### src/rtl/param_register_file.sv
// Bank of NREG registers sharing one FunSel operation, with per-register enables,
// two combinational read ports and a sticky per-register wrap flag.
module param_register_file #(
  parameter int WIDTH = 16,
  parameter int NREG  = 4,
  localparam int H = WIDTH / 2,
  localparam int S = $clog2(NREG)
) (
  input  logic             Clock,
  input  logic             Reset,
  input  logic [NREG-1:0]  E,
  input  logic [3:0]       FunSel,
  input  logic [WIDTH-1:0] I,
  input  logic [S-1:0]     OutASel,
  input  logic [S-1:0]     OutBSel,
  output logic [WIDTH-1:0] OutA,
  output logic [WIDTH-1:0] OutB,
  output logic [NREG-1:0]  Wrap
);

  localparam logic [WIDTH-1:0] ONE = WIDTH'(1);

  logic [WIDTH-1:0] r_regs [NREG];
  logic [NREG-1:0]  r_wrap;

  logic [WIDTH-1:0] w_next [NREG];
  logic [NREG-1:0]  w_wrap_next;

  function automatic logic [WIDTH-1:0] f_next(
    input logic [WIDTH-1:0] q,
    input logic [3:0]       fs,
    input logic [WIDTH-1:0] din
  );
    logic [WIDTH-1:0] v;
    v = q;
    case (fs)
      4'b0000: v = q - ONE;
      4'b0001: v = q + ONE;
      4'b0010: v = din;
      4'b0011: v = '0;
      4'b0100: v = {{H{1'b0}}, din[H-1:0]};
      4'b0101: v = {q[WIDTH-1:H], din[H-1:0]};
      4'b0110: v = {din[WIDTH-1:H], q[H-1:0]};
      4'b0111: v = {{H{din[H-1]}}, din[H-1:0]};
      4'b1000: v = {q[WIDTH-2:0], 1'b0};
      4'b1001: v = {1'b0, q[WIDTH-1:1]};
      4'b1010: v = {q[WIDTH-1], q[WIDTH-1:1]};
      4'b1011: v = {q[WIDTH-2:0], q[WIDTH-1]};
      4'b1100: v = {q[0], q[WIDTH-1:1]};
      4'b1101: v = (&q) ? q : q + ONE;
      4'b1110: v = (|q) ? q - ONE : q;
      default: v = q;
    endcase
    return v;
  endfunction

  // Wrap only sets on modular inc/dec crossing the boundary; clear wins only via 0011.
  always_comb begin
    w_wrap_next = r_wrap;
    for (int k = 0; k < NREG; k++) begin
      w_next[k] = f_next(r_regs[k], FunSel, I);
      if (FunSel == 4'b0011)
        w_wrap_next[k] = 1'b0;
      else if ((FunSel == 4'b0001 && (&r_regs[k])) ||
               (FunSel == 4'b0000 && !(|r_regs[k])))
        w_wrap_next[k] = 1'b1;
    end
  end

  always_ff @(posedge Clock or negedge Reset) begin
    if (!Reset) begin
      for (int k = 0; k < NREG; k++) r_regs[k] <= '0;
      r_wrap <= '0;
    end else begin
      for (int k = 0; k < NREG; k++) begin
        if (E[k]) begin
          r_regs[k] <= w_next[k];
          r_wrap[k] <= w_wrap_next[k];
        end
      end
    end
  end

  // Read ports decode explicitly so selects beyond NREG-1 return zero.
  always_comb begin
    OutA = '0;
    OutB = '0;
    for (int k = 0; k < NREG; k++) begin
      if (OutASel == S'(k)) OutA = r_regs[k];
      if (OutBSel == S'(k)) OutB = r_regs[k];
    end
  end

  assign Wrap = r_wrap;

endmodule

### config.mk
export PLATFORM = asap7
export DESIGN_NAME = param_register_file
export DESIGN_NICKNAME = d
export VERILOG_FILES = /design/src/rtl/param_register_file.sv
export SDC_FILE = /design/constraint.sdc
export NUM_CORES = 1
export LEC_CHECK = 0
export BUFFER_PORTS_ARGS = -buffer_cell BUFx2_ASAP7_75t_R
export CORE_ASPECT_RATIO = 1.2
export CORE_MARGIN = 1.2
export CORE_UTILIZATION = 45
export CORNER = BC
export DETAILED_ROUTE_END_ITERATION = 10
export SYNTH_ARGS = -nofsm -noshare
export SYNTH_HDL_FRONTEND = slang
export SYNTH_SLANG_ARGS = --single-unit
### constraint.sdc
# times in ps, capacitances in fF
create_clock -name Clock -period 430 [get_ports Clock]
set_input_delay 86 -clock Clock [delete_from_list [all_inputs] [get_ports Clock]]
set_output_delay 86 -clock Clock [all_outputs]
set_load 2 [all_outputs]
### asap7_excerpts/config.mk
# From asap7/config.mk (excerpt)
# A value set with ?= is a default, which the design's own settings replace.
export DONT_USE_CELLS          = *x1p*_ASAP7* *xp*_ASAP7*
export DONT_USE_CELLS          += SDF* ICG*
export PLACE_DENSITY ?= 0.60
export MIN_ROUTING_LAYER       ?= M2
export MIN_CLK_ROUTING_LAYER   ?= M4
export MAX_ROUTING_LAYER       ?= M7
### asap7_excerpts/tech.lef
# From asap7/lef/asap7_tech_1x_201209.lef (excerpt)
LAYER M2
  TYPE ROUTING ;
  DIRECTION HORIZONTAL ;
  WIDTH 0.018 ;
  PITCH 0.045 0.036 ;
END M2
LAYER M3
  TYPE ROUTING ;
  DIRECTION VERTICAL ;
  PITCH 0.036 ;
  WIDTH 0.018 ;
END M3
LAYER M4
  TYPE ROUTING ;
  DIRECTION HORIZONTAL ;
  PITCH 0.048 ;
  WIDTH 0.024 ;
END M4
LAYER M5
  TYPE ROUTING ;
  DIRECTION VERTICAL ;
  PITCH 0.048 ;
  WIDTH 0.024 ;
END M5
LAYER M6
  TYPE ROUTING ;
  DIRECTION HORIZONTAL ;
  PITCH 0.064 ;
  WIDTH 0.032 ;
END M6
LAYER M7
  TYPE ROUTING ;
  DIRECTION VERTICAL ;
  PITCH 0.064 ;
  WIDTH 0.032 ;
  TYPE ROUTING ;
  DIRECTION VERTICAL ;
END M7
# From asap7/lef/asap7sc7p5t_28_R_1x_220121a.lef (excerpt)
SITE asap7sc7p5t
  CLASS CORE ;
  SIZE 0.054 BY 0.270 ;
END asap7sc7p5t
### asap7_excerpts/setRC.tcl
# From asap7/setRC.tcl (excerpt)
# Resistance in kohm and capacitance in fF, per um of wire. Final timing uses extracted values instead.
set_layer_rc -layer M2 -resistance 4.62311E-02 -capacitance 1.84542E-01
set_layer_rc -layer M3 -resistance 3.63251E-02 -capacitance 1.53955E-01
set_layer_rc -layer M4 -resistance 2.03083E-02 -capacitance 1.89434E-01
set_layer_rc -layer M5 -resistance 1.93005E-02 -capacitance 1.71593E-01
set_layer_rc -layer M6 -resistance 1.18619E-02 -capacitance 1.76146E-01
set_layer_rc -layer M7 -resistance 1.25311E-02 -capacitance 1.47030E-01
set_wire_rc -signal -resistance 3.23151E-02 -capacitance 1.73323E-01
set_wire_rc -clock -resistance 5.13971E-02 -capacitance 1.44549E-01
### asap7_excerpts/cells.lib
/* An excerpt, not the whole library; the values are those that the flow read. Cells: for some kinds
   of gate, the type with the most instances after synthesis (run 1). It also covers part of the
   worst setup path after layout (run 1). Delay tables are given for some arcs of that path. Of an
   arc's conditions, only those that set its delay on the path are kept. All files have the units
   and conditions of the first. Other cells, attributes and tables are omitted. */
/* asap7/lib/NLDM/asap7sc7p5t_AO_RVT_FF_nldm_211120.lib.gz */
library (asap7sc7p5t_AO_RVT_FF_nldm_211120) {
  delay_model : table_lookup;
  capacitive_load_unit (1,ff);
  leakage_power_unit : "1pW";
  time_unit : "1ps";
  voltage_unit : "1V";
  nom_temperature : 0;
  nom_voltage : 0.77;
  operating_conditions (PVT_0P77V_0C) {
    process : 1;
    temperature : 0;
    voltage : 0.77;
  }
  cell (AO21x1_ASAP7_75t_R) {
    area : 0.08748;
    leakage_power () {
      value : 82.0151;
    }
    pin (Y) {
      direction : output;
      function : "(A1 * A2) + (B)";
      max_capacitance : 46.08;
    }
    pin (A1) {
      direction : input;
      capacitance : 0.620008;
      rise_capacitance : 0.620008;
      fall_capacitance : 0.611597;
    }
    pin (A2) {
      direction : input;
      capacitance : 0.634173;
      rise_capacitance : 0.634173;
      fall_capacitance : 0.634001;
    }
    pin (B) {
      direction : input;
      capacitance : 0.634463;
      rise_capacitance : 0.626818;
      fall_capacitance : 0.634463;
    }
  }
}
/* asap7/lib/NLDM/asap7sc7p5t_INVBUF_RVT_FF_nldm_220122.lib.gz */
library (asap7sc7p5t_INVBUF_RVT_FF_nldm_211120) {
  cell (BUFx2_ASAP7_75t_R) {
    area : 0.0729;
    leakage_power () {
      value : 86.9786;
    }
    pin (Y) {
      direction : output;
      function : "A";
      max_capacitance : 92.16;
    }
    pin (A) {
      direction : input;
      capacitance : 0.577042;
      rise_capacitance : 0.577042;
      fall_capacitance : 0.576706;
    }
  }
}
/* asap7/lib/NLDM/asap7sc7p5t_OA_RVT_FF_nldm_211120.lib.gz */
library (asap7sc7p5t_OA_RVT_FF_nldm_211120) {
  cell (OA21x2_ASAP7_75t_R) {
    area : 0.10206;
    leakage_power () {
      value : 118.393;
    }
    pin (Y) {
      direction : output;
      function : "(A1 * B) + (A2 * B)";
      max_capacitance : 92.16;
    }
    pin (A1) {
      direction : input;
      capacitance : 0.618357;
      rise_capacitance : 0.61012;
      fall_capacitance : 0.618357;
    }
    pin (A2) {
      direction : input;
      capacitance : 0.64849;
      rise_capacitance : 0.64849;
      fall_capacitance : 0.648421;
    }
    pin (B) {
      direction : input;
      capacitance : 0.636321;
      rise_capacitance : 0.636321;
      fall_capacitance : 0.629252;
    }
  }
}
/* asap7/lib/NLDM/asap7sc7p5t_SIMPLE_RVT_FF_nldm_211120.lib.gz */
library (asap7sc7p5t_SIMPLE_RVT_FF_nldm_250407) {
  lu_table_template (delay_template_7x7) {
    variable_1 : input_net_transition;
    variable_2 : total_output_net_capacitance;
  }
  cell (AND3x4_ASAP7_75t_R) {
    area : 0.20412;
    pin (Y) {
      direction : output;
      function : "(A * B * C)";
      max_capacitance : 184.32;
      timing () {
        related_pin : "C";
        timing_sense : positive_unate;
        timing_type : combinational;
        cell_rise (delay_template_7x7) {
          index_1 ("5, 10, 20, 40, 80, 160, 320");
          index_2 ("2.88, 5.76, 11.52, 23.04, 46.08, 92.16, 184.32");
          values ( \
            "20.7938, 23.747, 28.6448, 37.1384, 52.9145, 83.7348, 145.114", \
            "21.6579, 24.6117, 29.5085, 37.9945, 53.7743, 84.599, 145.985", \
            "23.0752, 26.0258, 30.9204, 39.426, 55.1939, 86.0249, 147.426", \
            "25.0937, 28.104, 33.0699, 41.6414, 57.4585, 88.2791, 149.665", \
            "27.8364, 30.9165, 35.9627, 44.6283, 60.585, 91.4947, 152.884", \
            "31.0597, 34.289, 39.4911, 48.3417, 64.3566, 95.3247, 156.835", \
            "33.1514, 36.7311, 42.3276, 51.5006, 67.7579, 98.8182, 160.343" \
          );
        }
      }
    }
    pin (A) {
      direction : input;
      capacitance : 1.08526;
      rise_capacitance : 1.08323;
      fall_capacitance : 1.08526;
    }
    pin (B) {
      direction : input;
      capacitance : 1.04071;
      rise_capacitance : 1.04071;
      fall_capacitance : 1.00843;
    }
    pin (C) {
      direction : input;
      capacitance : 1.07619;
      rise_capacitance : 1.07619;
      fall_capacitance : 1.0428;
    }
  }
  cell (FAx1_ASAP7_75t_R) {
    area : 0.20412;
    pin (CON) {
      direction : output;
      function : "(!A * !B) + (!A * !CI) + (!B * !CI)";
      max_capacitance : 46.08;
      timing () {
        related_pin : "CI";
        timing_sense : negative_unate;
        timing_type : combinational;
        when : "(!A * B)";
        cell_rise (delay_template_7x7) {
          index_1 ("5, 10, 20, 40, 80, 160, 320");
          index_2 ("0.72, 1.44, 2.88, 5.76, 11.52, 23.04, 46.08");
          values ( \
            "13.4748, 17.357, 24.9282, 39.8634, 69.5852, 128.93, 247.564", \
            "14.9002, 18.8075, 26.4331, 41.4159, 71.1427, 130.533, 249.192", \
            "17.9819, 21.8717, 29.5052, 44.5427, 74.3594, 133.754, 252.422", \
            "23.0376, 27.7676, 35.8551, 50.8996, 80.7694, 140.195, 258.893", \
            "29.8491, 36.0523, 46.5197, 63.7903, 93.7402, 153.196, 271.911", \
            "39.5308, 47.439, 60.9668, 83.2717, 119.301, 179.353, 298.026", \
            "53.6574, 63.7387, 81.1901, 110.409, 157.159, 230.078, 350.627" \
          );
        }
      }
    }
    pin (SN) {
      direction : output;
      function : "(A * B * !CI) + (A * !B * CI) + (!A * B * CI) + (!A * !B * !CI)";
      max_capacitance : 46.08;
    }
    pin (A) {
      direction : input;
      capacitance : 2.04328;
      rise_capacitance : 2.04328;
      fall_capacitance : 2.0414;
    }
    pin (B) {
      direction : input;
      capacitance : 2.24198;
      rise_capacitance : 2.23871;
      fall_capacitance : 2.24198;
    }
    pin (CI) {
      direction : input;
      capacitance : 1.65129;
      rise_capacitance : 1.64904;
      fall_capacitance : 1.65129;
    }
  }
}
## Word level (Yosys, flattened, before mapping)

Cells that the tools add are included.

- Output and inout bits: 36
- Bits in writable memories: 0
- Memories: 0
- Input port bits: 30
- ROM bits: 0
- Register bits: 68
- Word-level logic and storage cells: 133
- Bits in latches: 0

- Divide/modulo/power cells: 0
- Shifts and indexed selects: 0
- Add/sub/neg operators: 8
- Multipliers: 0
- Order comparisons: 0
- Reductions and logical operators: 50
- Eq/ne operators: 28
- Mux-type cells: 28
- Bitwise gates (word level): 3

Operators with widths:

| kind | number |
|---|---|
| $pmux 16 s15 | 4 |
| $mux 16 | 16 |
| $add 16x1->16 const B | 4 |
| $reduce_and 16->1 | 4 |
| $reduce_or 16->1 | 4 |
| $sub 16x1->16 const B | 4 |
| $reduce_and 5->1 | 8 |
| $eq 4x4->1 const B | 7 |
| $reduce_bool 14->1 | 2 |
| $reduce_and 6->1 | 4 |
| $eq 4x3->1 const B | 4 |
| $ne 2x2->1 const B | 8 |
| $reduce_bool 13->1 | 1 |
| $eq 2x2->1 const B | 4 |
| $eq 4x2->1 const B | 2 |
| $logic_and 1x1->1 | 8 |
| $mux 1 | 8 |
| $reduce_and 2->1 | 4 |
| $reduce_bool 2->1 | 4 |
| $eq 2x1->1 const B | 2 |
| $eq 4x1->1 const B | 1 |
| $logic_not 1->1 | 4 |
| $logic_not 2->1 | 2 |
| $logic_not 4->1 | 1 |
| 2 further kinds | 7 |

## Longest topological paths before layout

Gate-level depths: netlist (run 1).

- Depth in word-level cells: 6
- Gate-level depth with buffers: 15
- Gate-level depth less buffers: 11

## Least setup slack after synthesis (run 1)

No wires, ideal clock.

- Kind: input-to-reg
- Start: input port FunSel[3]
- End: register r_regs[8] (netlist name)
- Data arrival time: 396.0 ps
- Path buffers: 3
- Data required time: 414.5 ps
- Setup slack: 18.4 ps
- Cell stages on the path: 13
- Setup time: 15.5 ps
- Path through: BUFx6f > XNOR2x1 > AND3x4 > BUFx2 > BUFx2 > FAx1 > INVx1 > OR5x1 > OR5x1 > AND2x2 > OR3x1 > OA211x2 > OAI22x1

- Longest elaborated chain between the ends: 3
- Elaborated cells on any way between the ends: 21
- Those cells by class: eq/ne: 16; mux: 1; bitwise: 1; reduce/logical: 3

RTL lines:

| element | line | source |
|---|---|---|
| start, declared | 12 | `input logic [3:0] FunSel,` |
| $eq 4x2->1, or another cell as far along | 36 | `case (fs)` |
| $reduce_bool 14->1 (no source line), or another cell as far along | n/a |  |
| $reduce_and 5->1 (no source line) | n/a |  |
| end signal, assigned by index | 77 | `r_regs[k] <= w_next[k];` |
| end, declared | 23 | `logic [WIDTH-1:0] r_regs [NREG];` |

Parallel ways exist; a longest one is shown, timed or not.
A chain may end at the register's enable or synchronous reset.

## Final worst setup path (run 1)

- Start: input port FunSel[3]
- End: register r_regs[54] (netlist name)

The elaborated chain is that of the path after synthesis.

## The excerpt's cells in the synthesized netlist (run 1)

Instances and area:

| cell | number | total area (um^2) |
|---|---|---|
| AO21x1 | 113 | 9.885 |
| BUFx2 | 110 | 8.019 |
| OA21x2 | 92 | 9.390 |
| FAx1 | 4 | 0.816 |
| AND3x4 | 1 | 0.204 |
| other types (44) | 844 | 106.696 |
| total | 1,164 | 135.011 |

## Worst setup path after layout (run 1), arc by arc

With extracted wires. A load is pins plus wire; the timer also models wire resistance, so a delay can differ from the table's value at that load.

- Kind: input-to-reg
- Input arrival: 86.0 ps

Arcs:

| cell | pins | transitions | input wire delay (ps) | input slew (ps) | load (fF) | arc delay (ps) | arrival at the output (ps) |
|---|---|---|---|---|---|---|---|
| BUFx2 | A->Y | rise->rise | 0.0 | 0.1 | 9.29 | 21.6 | 107.6 |
| XNOR2x1 | A->Y | rise->rise | 1.1 | 32.6 | 1.86 | 22.8 | 131.5 |
| AND3x4 | C->Y | rise->rise | 0.1 | 21.9 | 23.01 | 38.0 | 169.6 |
| INVx2 | A->Y | rise->fall | 2.5 | 44.1 | 16.56 | 31.5 | 203.5 |
| FAx1 | CI->CON | fall->rise | 5.6 | 55.5 | 6.02 | 57.0 | 266.2 |
| OR4x1 | D->Y | rise->rise | 0.6 | 89.1 | 0.70 | 23.2 | 290.0 |
| AND4x1 | D->Y | rise->rise | 0.1 | 8.5 | 0.78 | 22.2 | 312.2 |
| OA22x2 | A2->Y | rise->rise | 0.1 | 11.3 | 4.29 | 22.4 | 334.6 |
| XNOR2x2 | B->Y | rise->fall | 0.3 | 19.1 | 1.49 | 27.6 | 362.5 |
| OR3x1 | C->Y | fall->fall | 0.1 | 10.6 | 1.15 | 22.2 | 384.8 |
| AOI21x1 | A2->Y | fall->rise | 0.1 | 11.3 | 0.78 | 9.2 | 394.0 |
| AO21x1 | B->Y | rise->rise | 0.1 | 22.6 | 0.68 | 14.2 | 408.3 |

- Data arrival time: 408.3 ps
- Data required time: 464.5 ps
- Setup slack: 56.2 ps

==> flow_summary_export.csv, run 1 <==
group,metric,value,unit
logic_synthesis,yosysSeqAreaShare,19.09,%
routing,drt_iter0_drc,457,
floorplanning,coreArea,293.8,um2
logic_synthesis,synth_cell_type_count,49,
logic_synthesis,yosys_most_used_dff,"DFFASRHQNx1",
timing,max_freq,2675,MHz
pwr,ir_drop,2819,uV
floorplanning,dieHeight,21.37,um
cts,path_clk_slew,16,ps
critical_path,cp_cell_sequence,"BUFx2, XNOR2x1, AND3x4, INVx2, FAx1, OR4x1, AND4x1, OA22x2, XNOR2x2, OR3x1, AOI21x1, AO21x1",
timing,tightest_slew,219.2,ps
timing,rsz0062_at_grt,"no",
routing,via_per_inst,9.089,
logic_synthesis,async_flop_share,100.0,%
finish,final_core_util,47.92,%
run_status,outcome,"completed",
cts,cts-root-buf,"BUFx4",
critical_path,worst-path-max-fanout,21,
logic_synthesis,yosys_warnings,1,
critical_path,crit_arrival,408,ps
place,place_hpwl,2947,um
routing,wl_m3,2019,um
place,gp_congestion,0.6028,
routing,drt-pass1-iter-count,4,
critical_path,crit_family,"simple AND/OR/NAND/NOR gates",
routing,wl_m2,1518,um
timing,fin_crit,373.8,ps
global_routing,grt_max_degree,65,
logic_synthesis,netlist_instances,1164,
cts,cts_buffers,9,
pwr,p_leak,80.91,nW
floorplanning,die_area,389.3,um2
routing,vias,12210,
hold_path,hp-class,"flop to flop",
cts,clock_sinks,68,
critical_path,critPathCaptureType,"flop",
floorplanning,die_x,18.21,um
cts,holdBufCountCts,0,
logic_synthesis,syn_area_per_cell,0.1160,um2
floorplanning,fp-row-count,69,
place,port_buffers,65,
logic_synthesis,synth.cell_area,135.0,um2
critical_path,cpPeakStageDelay,57,ps
global_routing,grt_pass1_wl,6018,um
finish,nNetsFinal,1234,
finish,areaGrowthSynthToFinish,4.254,%
finish,final_cell_mix,"AO21x1, OA21x2, NAND2x1",
critical_path,cp_num_buf_inv,2,
cts,htree_levels,3,
global_routing,grt_pass1_vias,10400,
critical_path,start_kind,"primary input",
routing,antenna_left,0,
global_routing,grt_overflow,0,
floorplanning,io_pins,66,
pwr,finalPower,1.406,mW
finish,diodes,0,
cts,cts_tree,"done",
timing,fin_setup_tns,0,ps
timing,hold_violations,0,
critical_path,critPathKind,"primary input to flop",
finish,drive_gt1_share,32.95,%
logic_synthesis,synth_seq_cells,68,
finish,layout_commonest_cell,"AO21x1",
critical_path,cp_slowest_cell,"FAx1",
timing,drv_slew,0,
floorplanning,start_util,45.96,%
timing,finalCritPeriodShare,86.94,%
global_routing,grt_usage,12.33,%
timing,fin_skew,3.413,ps
flow_run,max_cap_violations,0,
routing,drt-wirelength-per-cell,3.045,um
routing,finalWirelength,4090,um
critical_path,worstPathRequired,465,ps
routing,wl_m4,467,um
timing,setup_viol,0,
pwr,p_per_area,9989,mW/mm2
cts,cts-resized-gates,0,
cts,clk_latency,50,ps
cts,cts_setup_buffers,0,
routing,drt_drc_violations_left,0,
cts,clockBufferDepth,2,
timing,max-slew-margin-rel,31.49,%
synth_stat cells (4+ instances only):
cell type    instances  area share (%)
AO21x1             113             7.3
BUFx2              110             5.9
OA21x2              92             7.0
NAND2x1             85             5.5
INVx1               82             2.7
OA211x2             76             6.6
DFFASRHQNx1         68              19
NOR2x1              57             3.7
AOI21x1             52             4.5
OR3x1               49             3.2
OR4x1               45             3.4
AND3x1              40             2.6
XNOR2x2             34             4.0
AND4x1              33             2.5
OAI21x1             29             2.5
OA222x2             28             3.6
AND2x2              22             1.4
BUFx3               22             1.4
AND5x1              16             1.4
AO32x1              16             1.4
OR5x1               13             1.1
OAI22x1             11             1.2
XOR2x2               7            0.83
AOI211x1             6            0.78
AOI22x1              6            0.65
BUFx6f               5            0.54
OR2x2                5            0.32
AO221x1              4            0.43
AO22x1               4            0.39
FAx1                 4            0.60
NOR3x1               4            0.48
where the power goes:
group          internal (mW)  switching [mW]
clock                  0.105          0.0924
combinational          0.385           0.386
sequential             0.265           0.173
state kept, by name, indices dropped and copies added, names as in the netlist:
name / cells
r_regs: 64
Wrap: 4
worst register-to-register path, delay by kind of cell, from the launching register on:
kind,cells,stage delay [ps]
simple gates,4,146
flops,1,84
compound gates,3,75
per-stage QoR:
step	setup slack [ps]	cell area, um2	hold slack [ps]	instances
floorplan	18.43	137.9	50.69	1231
global placement	19.48	138.9	49.56	1327
detailed placement	13.56	138.9	49.59	1327
CTS	65.17	140.8	49.84	1343
global route	53.89	140.8	50.78	1343
finish	56.16	140.8	49.35	1343
per-layer routing:
metal  vias up  track usage [%]  share of wire [%]
M7           -                0                  0
M6           0                0                  0
M5           0            2.378                2.1
M4          71            2.693                 11
M3        1007            24.89                 49
M2        6824            29.86                 37
M1        4304                -                  -
logic make-up (layout without fill, tap and decap cells):
logic type | after synthesis | after routing | synth area share, %
adder cells (fa/ha/maj) | 4 | 4 | 0.6048
XOR/XNOR | 42 | 42 | 5.000
flip-flops | 68 | 68 | 19.09
buffers and inverters | 222 | 196 | 10.89
AO/OA/AOI/OAI | 448 | 448 | 37.60
other | 1 | 68 | 0.03240
AND/OR/NAND/NOR | 379 | 379 | 26.78
worst paths after layout:
kind	start	to	slack [ps]	cells after the start
setup reg to reg	r_regs[18]$_DFFE_PN0P_	r_regs[26]$_DFFE_PN0P_	111	7
hold / removal	Wrap[3]$_DFFE_PN0P_	Wrap[3]$_DFFE_PN0P_	49	2
hold reg to reg	Wrap[3]$_DFFE_PN0P_	Wrap[3]$_DFFE_PN0P_	49	2
min in group asynchronous	Reset	r_regs[37]$_DFFE_PN0P_	63	1
setup / recovery	FunSel[3]	r_regs[54]$_DFFE_PN0P_	56	12
max in group asynchronous	Reset	Wrap[3]$_DFFE_PN0P_	291	2
layout make-up:
cell class / instances / area, um2
multi-input combinational: 873 / 94.49
clock buffer: 16 / 1.895
timing repair buffer: 97 / 7.946
sequential: 68 / 25.78
tie: 68 / 2.974
tap: 138 / 4.024
inverter: 83 / 3.645
fill: 1674 / 153.0
(Power assumes the default switching activity.)
==> inputs of run 2 (changes only) <==
- ABC_AREA: unset -> 1
==> run 2 against run 1 <==
  * Global-route usage hardly changed
  * Core utilization grew 1.5 points
  * Wire length grew 5.5%
  * Final area rose by 12%
  * Worst setup slack improved by 37 ps
  * Area after synthesis rose by 8.7%
  * Flip-flop and latch count is the same
  * Critical endpoint is now OutA[2]
  * Largest cell class unchanged
  * Highest routed layer unchanged
==> flow_summary_export.csv, run 2 <==
group,metric,value,unit
critical_path,critPathCaptureType,"output pin",
hold_path,holdCritStartpoint,"Wrap[2]$_DFFE_PN0P_",
pwr,power.internal,0.8310,mW
floorplanning,io_pins,66,
pwr,power.switching,0.8632,mW
cts,clk_latency,51,ps
floorplanning,start_util,45.98,%
logic_synthesis,syn_area_per_cell,0.1154,um2
floorplanning,die_area,418.9,um2
routing,vias,12280,
routing,finalWirelength,4315,um
cts,cts_tree,"done",
logic_synthesis,netlist_instances,1272,
pwr,switching_share,50.95,%
timing,max_freq,2966,MHz
logic_synthesis,synth.cell_area,146.7,um2
floorplanning,fp-row-count,72,
critical_path,reg2reg_depth,8,
routing,drt-wirelength-per-cell,2.833,um
logic_synthesis,async_flop_share,100.0,%
pwr,finalPower,1.694,mW
timing,fin_crit,337.2,ps
timing,rsz0062_at_grt,"no",
global_routing,grt_pass1_vias,10740,
flow_run,max_cap_violations,0,
timing,drv_slew,0,
timing,fin_setup_tns,0,ps
place,place_hpwl,3364,um
pwr,seq_power_share,22.3,%
pwr,p_clk_share,11.7,%
timing,tightest_slew,210.8,ps
hold_path,hp-class,"flop to flop",
cts,clockBufferDepth,2,
routing,drt_drc_violations_left,0,
finish,largest_reg_flops,64,
finish,diodes,0,
finish,fin_cells,1523,
logic_synthesis,yosysMostFrequentCell,"NAND2x1",
timing,setup_viol,0,
place,gp_congestion,0.6028,
critical_path,rrSetupSlack,106,ps
finish,final_cell_mix,"NAND2x1, INVx1, NOR2x1",
logic_synthesis,synth_seq_cells,68,
hold_path,min_path_cells,1,
cts,holdBufCountCts,0,
critical_path,worst-path-max-fanout,19,
routing,drt-pass1-iter-count,5,
cts,cts_setup_buffers,0,
pwr,p_leak,87.98,nW
floorplanning,die_x,18.88,um
logic_synthesis,yosys_most_used_dff,"DFFASRHQNx1",
place,placed_cells,1507,
routing,via_per_inst,8.062,
logic_synthesis,yosysSeqAreaShare,17.57,%
global_routing,grt_usage,12.29,%
logic_synthesis,synth_top_cell_area_share,17.57,%
pwr,comb_power_share,65.9,%
pwr,p_per_area,10750,mW/mm2
finish,areaGrowthSynthToFinish,7.441,%
finish,nNetsFinal,1408,
place,port_buffers,65,
timing,max-slew-margin-rel,34.12,%
floorplanning,coreArea,319.1,um2
finish,largest_register,"r_regs",
critical_path,worstPathRequired,344,ps
pwr,ir_drop,3050,uV
cts,cts-resized-gates,0,
critical_path,crit_arrival,251,ps
global_routing,grt_max_degree,48,
timing,hold_violations,0,
global_routing,grt_overflow,0,
critical_path,reg2reg_from,"r_regs[7]$_DFFE_PN0P_",
critical_path,reg2reg_to,"r_regs[9]$_DFFE_PN0P_",
logic_synthesis,yosys_warnings,1,
cts,htree_levels,3,
cts,clock_sinks,68,
cts,cts_buffers,9,
cts,cts-root-buf,"BUFx4",
critical_path,critPathKind,"primary input to output pin",
finish,drive_gt1_share,22.12,%
logic_synthesis,synth_cell_type_count,36,
timing,finalCritPeriodShare,78.41,%
routing,drt_iter0_drc,367,
finish,layout_commonest_cell,"NAND2x1",
routing,antenna_left,0,
run_status,outcome,"completed",
cts,path_clk_slew,18,ps
logic_synthesis,synth_area_leader_cell,"DFFASRHQNx1",
critical_path,start_kind,"primary input",
logic_synthesis,yosys-top-cells-area,"DFFASRHQNx1, NAND2x1, XOR2x2",
hold_path,whs_endpoint,"Wrap[2]$_DFFE_PN0P_",
global_routing,grt_pass1_wl,6378,um
timing,fin_skew,2.925,ps
floorplanning,dieHeight,22.18,um
logic_synthesis,synth_commonest_cells,"NAND2x1, INVx1, NOR2x1",
-- run 2: cell types whose count changed after synthesis, moves of 37 or more --
| cell | delta |
|---|---|
| NAND2x1 | +79 |
| INVx1 | +76 |
| OA211x2 | -74 |
| OA21x2 | -73 |
| NOR2x1 | +71 |
| XOR2x2 | +71 |
| BUFx2 | -64 |
| AO221x1 | +60 |
| OAI21x1 | +53 |
| OR3x1 | -44 |
| AND2x2 | +37 |
-- run 2: area by class of cell --
cell class              instances  area [um2]
fillers                      1828       161.5
multi-input cells             984       109.4
flip-flops and latches         68       25.78
inverters                     162       7.144
repair buffers                 81       6.371
well taps                     144       4.199
tie cells                      68       2.974
clock buffers                  16       1.852
-- run 2: critical path: stages --
cell and delay [ps]:
BUFx2 28, AND2x2 37, INVx1 42, OA22x2 33
BUFx2 17
-- run 2: cell families after synthesis --
family,synth area share [%]
AOI/OAI and AO/OA,34.66
DFF,17.57
xor gates and xnor gates,8.634
other,0.02981
adders and majority gates,0.5564
buffers and inverters,7.889
and+or+nand+nor,30.66
-- run 2: stage by stage --
step	hold WS [ps]	cell area, um2	utilization [%]	setup slack, ps
2_1_floorplan	37.12	149.7	-	74.14
3_3_place_gp	38.38	155.8	48.83	82.50
3_5_place_dp	38.79	155.8	48.83	80.44
4_1_cts	37.78	157.7	49.41	98.39
5_1_grt	36.92	157.7	49.41	91.20
6_report	39.00	157.7	49.41	92.82
-- run 2: worst max path at each step --
stage,end,startpoint,cells past startpoint
floorplan,r_regs[58]$_DFFE_PN0P_,FunSel[2],15
global placement,r_regs[58]$_DFFE_PN0P_,FunSel[2],13
detailed placement,r_regs[58]$_DFFE_PN0P_,FunSel[2],13
CTS,OutA[0],OutASel[1],5
global route,OutA[0],OutASel[1],5
finish,OutA[2],OutASel[1],5
-- run 2: power groups by stage --
stage	clock, mW	combinational, mW	sequential [mW]
floorplan	0	0.966	0.357
global placement	0	1.11	0.383
detailed placement	0	1.11	0.383
CTS	0.201	1.11	0.377
global route	0.210	1.16	0.383
finish	0.199	1.12	0.379
-- run 2: per-layer routing --
| layer | track usage, % | wire length [um] | vias to the layer above |
|---|---|---|---|
| M2 | 28.94 | 1568 | 6782 |
| M1 | - | - | 4520 |
| M3 | 24.56 | 2071 | 906 |
| M6 | 0 | 0 | 0 |
| M7 | 0 | 0 | - |
| M4 | 3.830 | 588 | 70 |
| M5 | 2.259 | 87 | 0 |
==> inputs of run 3 (changes only) <==
- clock period: 430 -> 350 ps (I/O delays scaled with it)
==> run 3 against run 2 <==
  * First-iteration DRC count decreased by 13%
  * Flip-flop and latch count unchanged
  * Worst hold slack got worse by 14 ps
  * Critical endpoint is now OutB[0]
  * Largest power group unchanged
==> flow_summary_export.csv, run 3 (same netlist as run 2, synthesis figures left out) <==
group,metric,value,unit
floorplanning,dieHeight,22.18,um
routing,antenna_left,0,
routing,wl_m3,2114,um
place,gp_congestion,0.6035,
routing,wl_m4,533,um
critical_path,critPathCaptureType,"output pin",
critical_path,cp_slowest_cell,"INVx1",
floorplanning,coreArea,319.1,um2
finish,final_core_util,49.95,%
timing,setup_viol,0,
finish,drive_gt1_share,22.96,%
cts,path_clk_slew,17,ps
cts,cts_setup_buffers,0,
timing,holdWs,24.96,ps
routing,drt_drc_violations_left,0,
finish,largest_reg_flops,64,
cts,cts-resized-gates,0,
cts,clockBufferDepth,2,
floorplanning,die_x,18.88,um
timing,max-slew-margin-rel,47.36,%
global_routing,grt_max_degree,41,
finish,fin_cells,1538,
floorplanning,start_util,45.98,%
critical_path,crit_arrival,227,ps
cts,cts-root-buf,"BUFx4",
critical_path,path_common_cell,"BUFx2",
finish,largest_register,"r_regs",
routing,finalWirelength,4312,um
place,port_buffers,65,
floorplanning,fp-row-count,72,
finish,seq_area,25.78,um2
place,place_hpwl,3402,um
pwr,p_leak,89.75,nW
global_routing,grt_overflow,0,
global_routing,grt_pass1_vias,10940,
timing,tightest_slew,168.4,ps
routing,drt_iter0_drc,321,
critical_path,worst-path-max-fanout,17,
floorplanning,io_pins,66,
routing,vias,12340,
timing,fin_setup_tns,0,ps
timing,fin_crit,296.6,ps
timing,rsz0062_at_grt,"no",
cts,holdBufCountCts,0,
cts,cts_tree,"done",
pwr,ir_drop,4128,uV
routing,drt-wirelength-per-cell,2.804,um
run_status,outcome,"completed",
hold_path,hp-class,"primary input to flop",
timing,drv_slew,0,
cts,htree_levels,3,
critical_path,cp_cell_sequence,"BUFx2, AND2x2, INVx1, OA22x2, BUFx2",
flow_run,max_cap_violations,0,
routing,drt-pass1-iter-count,4,
critical_path,cpPeakStageDelay,40,ps
cts,clock_sinks,68,
finish,areaGrowthSynthToFinish,8.614,%
place,placed_cells,1522,
timing,hold_violations,0,
routing,via_per_inst,8.021,
floorplanning,die_area,418.9,um2
finish,fillCellCount,1819,
finish,layout_commonest_cell,"NAND2x1",
critical_path,start_kind,"primary input",
pwr,finalPower,2.092,mW
finish,multi_input_area,109.4,um2
timing,finalCritPeriodShare,84.75,%
routing,wl_m2,1601,um
cts,cts_buffers,9,
cts,clk_latency,51,ps
critical_path,worstPathRequired,280,ps
timing,fin_skew,3.744,ps
finish,diodes,0,
global_routing,grt_usage,12.40,%
timing,max_freq,3371,MHz
critical_path,critPathKind,"primary input to output pin",
finish,final_cell_mix,"NAND2x1, INVx1, NOR2x1",
global_routing,grt_pass1_wl,6433,um
finish,nNetsFinal,1423,
pwr,p_per_area,13130,mW/mm2
==> run 3: changes by cell type in the layout (fill, tap and decap cells not counted), sizes merged <==
cell	delta
BUF	+15
==> run 3: cell type report <==
type,count,area share (%)
inverter,162,4.482
tap,144,2.634
multi-input combinational,984,68.61
tie,68,1.866
timing repair buffer,96,5.077
sequential,68,16.17
clock buffer,16,1.162
==> run 3: report_power, final <==
part / internal, mW / switching (mW)
sequential: 0.344 / 0.118
combinational: 0.558 / 0.831
clock: 0.127 / 0.115
==> run 3: worst paths after layout <==
kind | slack, ps | startpoint | end | cells after the start
worst max-delay path | 53 | OutBSel[1] | OutB[0] | 5
worst min-delay path | 25 | E[2] | Wrap[2]$_DFFE_PN0P_ | 2
worst max register to register | 64 | r_regs[9]$_DFFE_PN0P_ | r_regs[9]$_DFFE_PN0P_ | 8
worst min register to register | 39 | Wrap[2]$_DFFE_PN0P_ | Wrap[2]$_DFFE_PN0P_ | 1
max in group asynchronous | 240 | Reset | r_regs[8]$_DFFE_PN0P_ | 2
min in group asynchronous | 39 | Reset | r_regs[39]$_DFFE_PN0P_ | 1
==> run 3: layer usage <==
metal	GRT usage [%]	part of all wire, %
M7	0	0
M6	0	0
M5	1.863	1.5
M4	4.563	12
M3	25.53	49
M2	28.01	37
==> run 3: through the flow <==
stage	worst slack (ps)	instance area [um2]
2_1_floorplan	10.14	149.7
3_3_place_gp	34.15	157.5
3_5_place_dp	31.43	157.5
4_1_cts	60.48	159.4
5_1_grt	51.26	159.4
6_report	53.36	159.4
==> run 3: worst max-delay path: cells and delay by family <==
kind                   cells  cell delay, ps
and+or+nand+nor            1              36
buffers and inverters      3              78
AOI/OAI and AO/OA          1              33
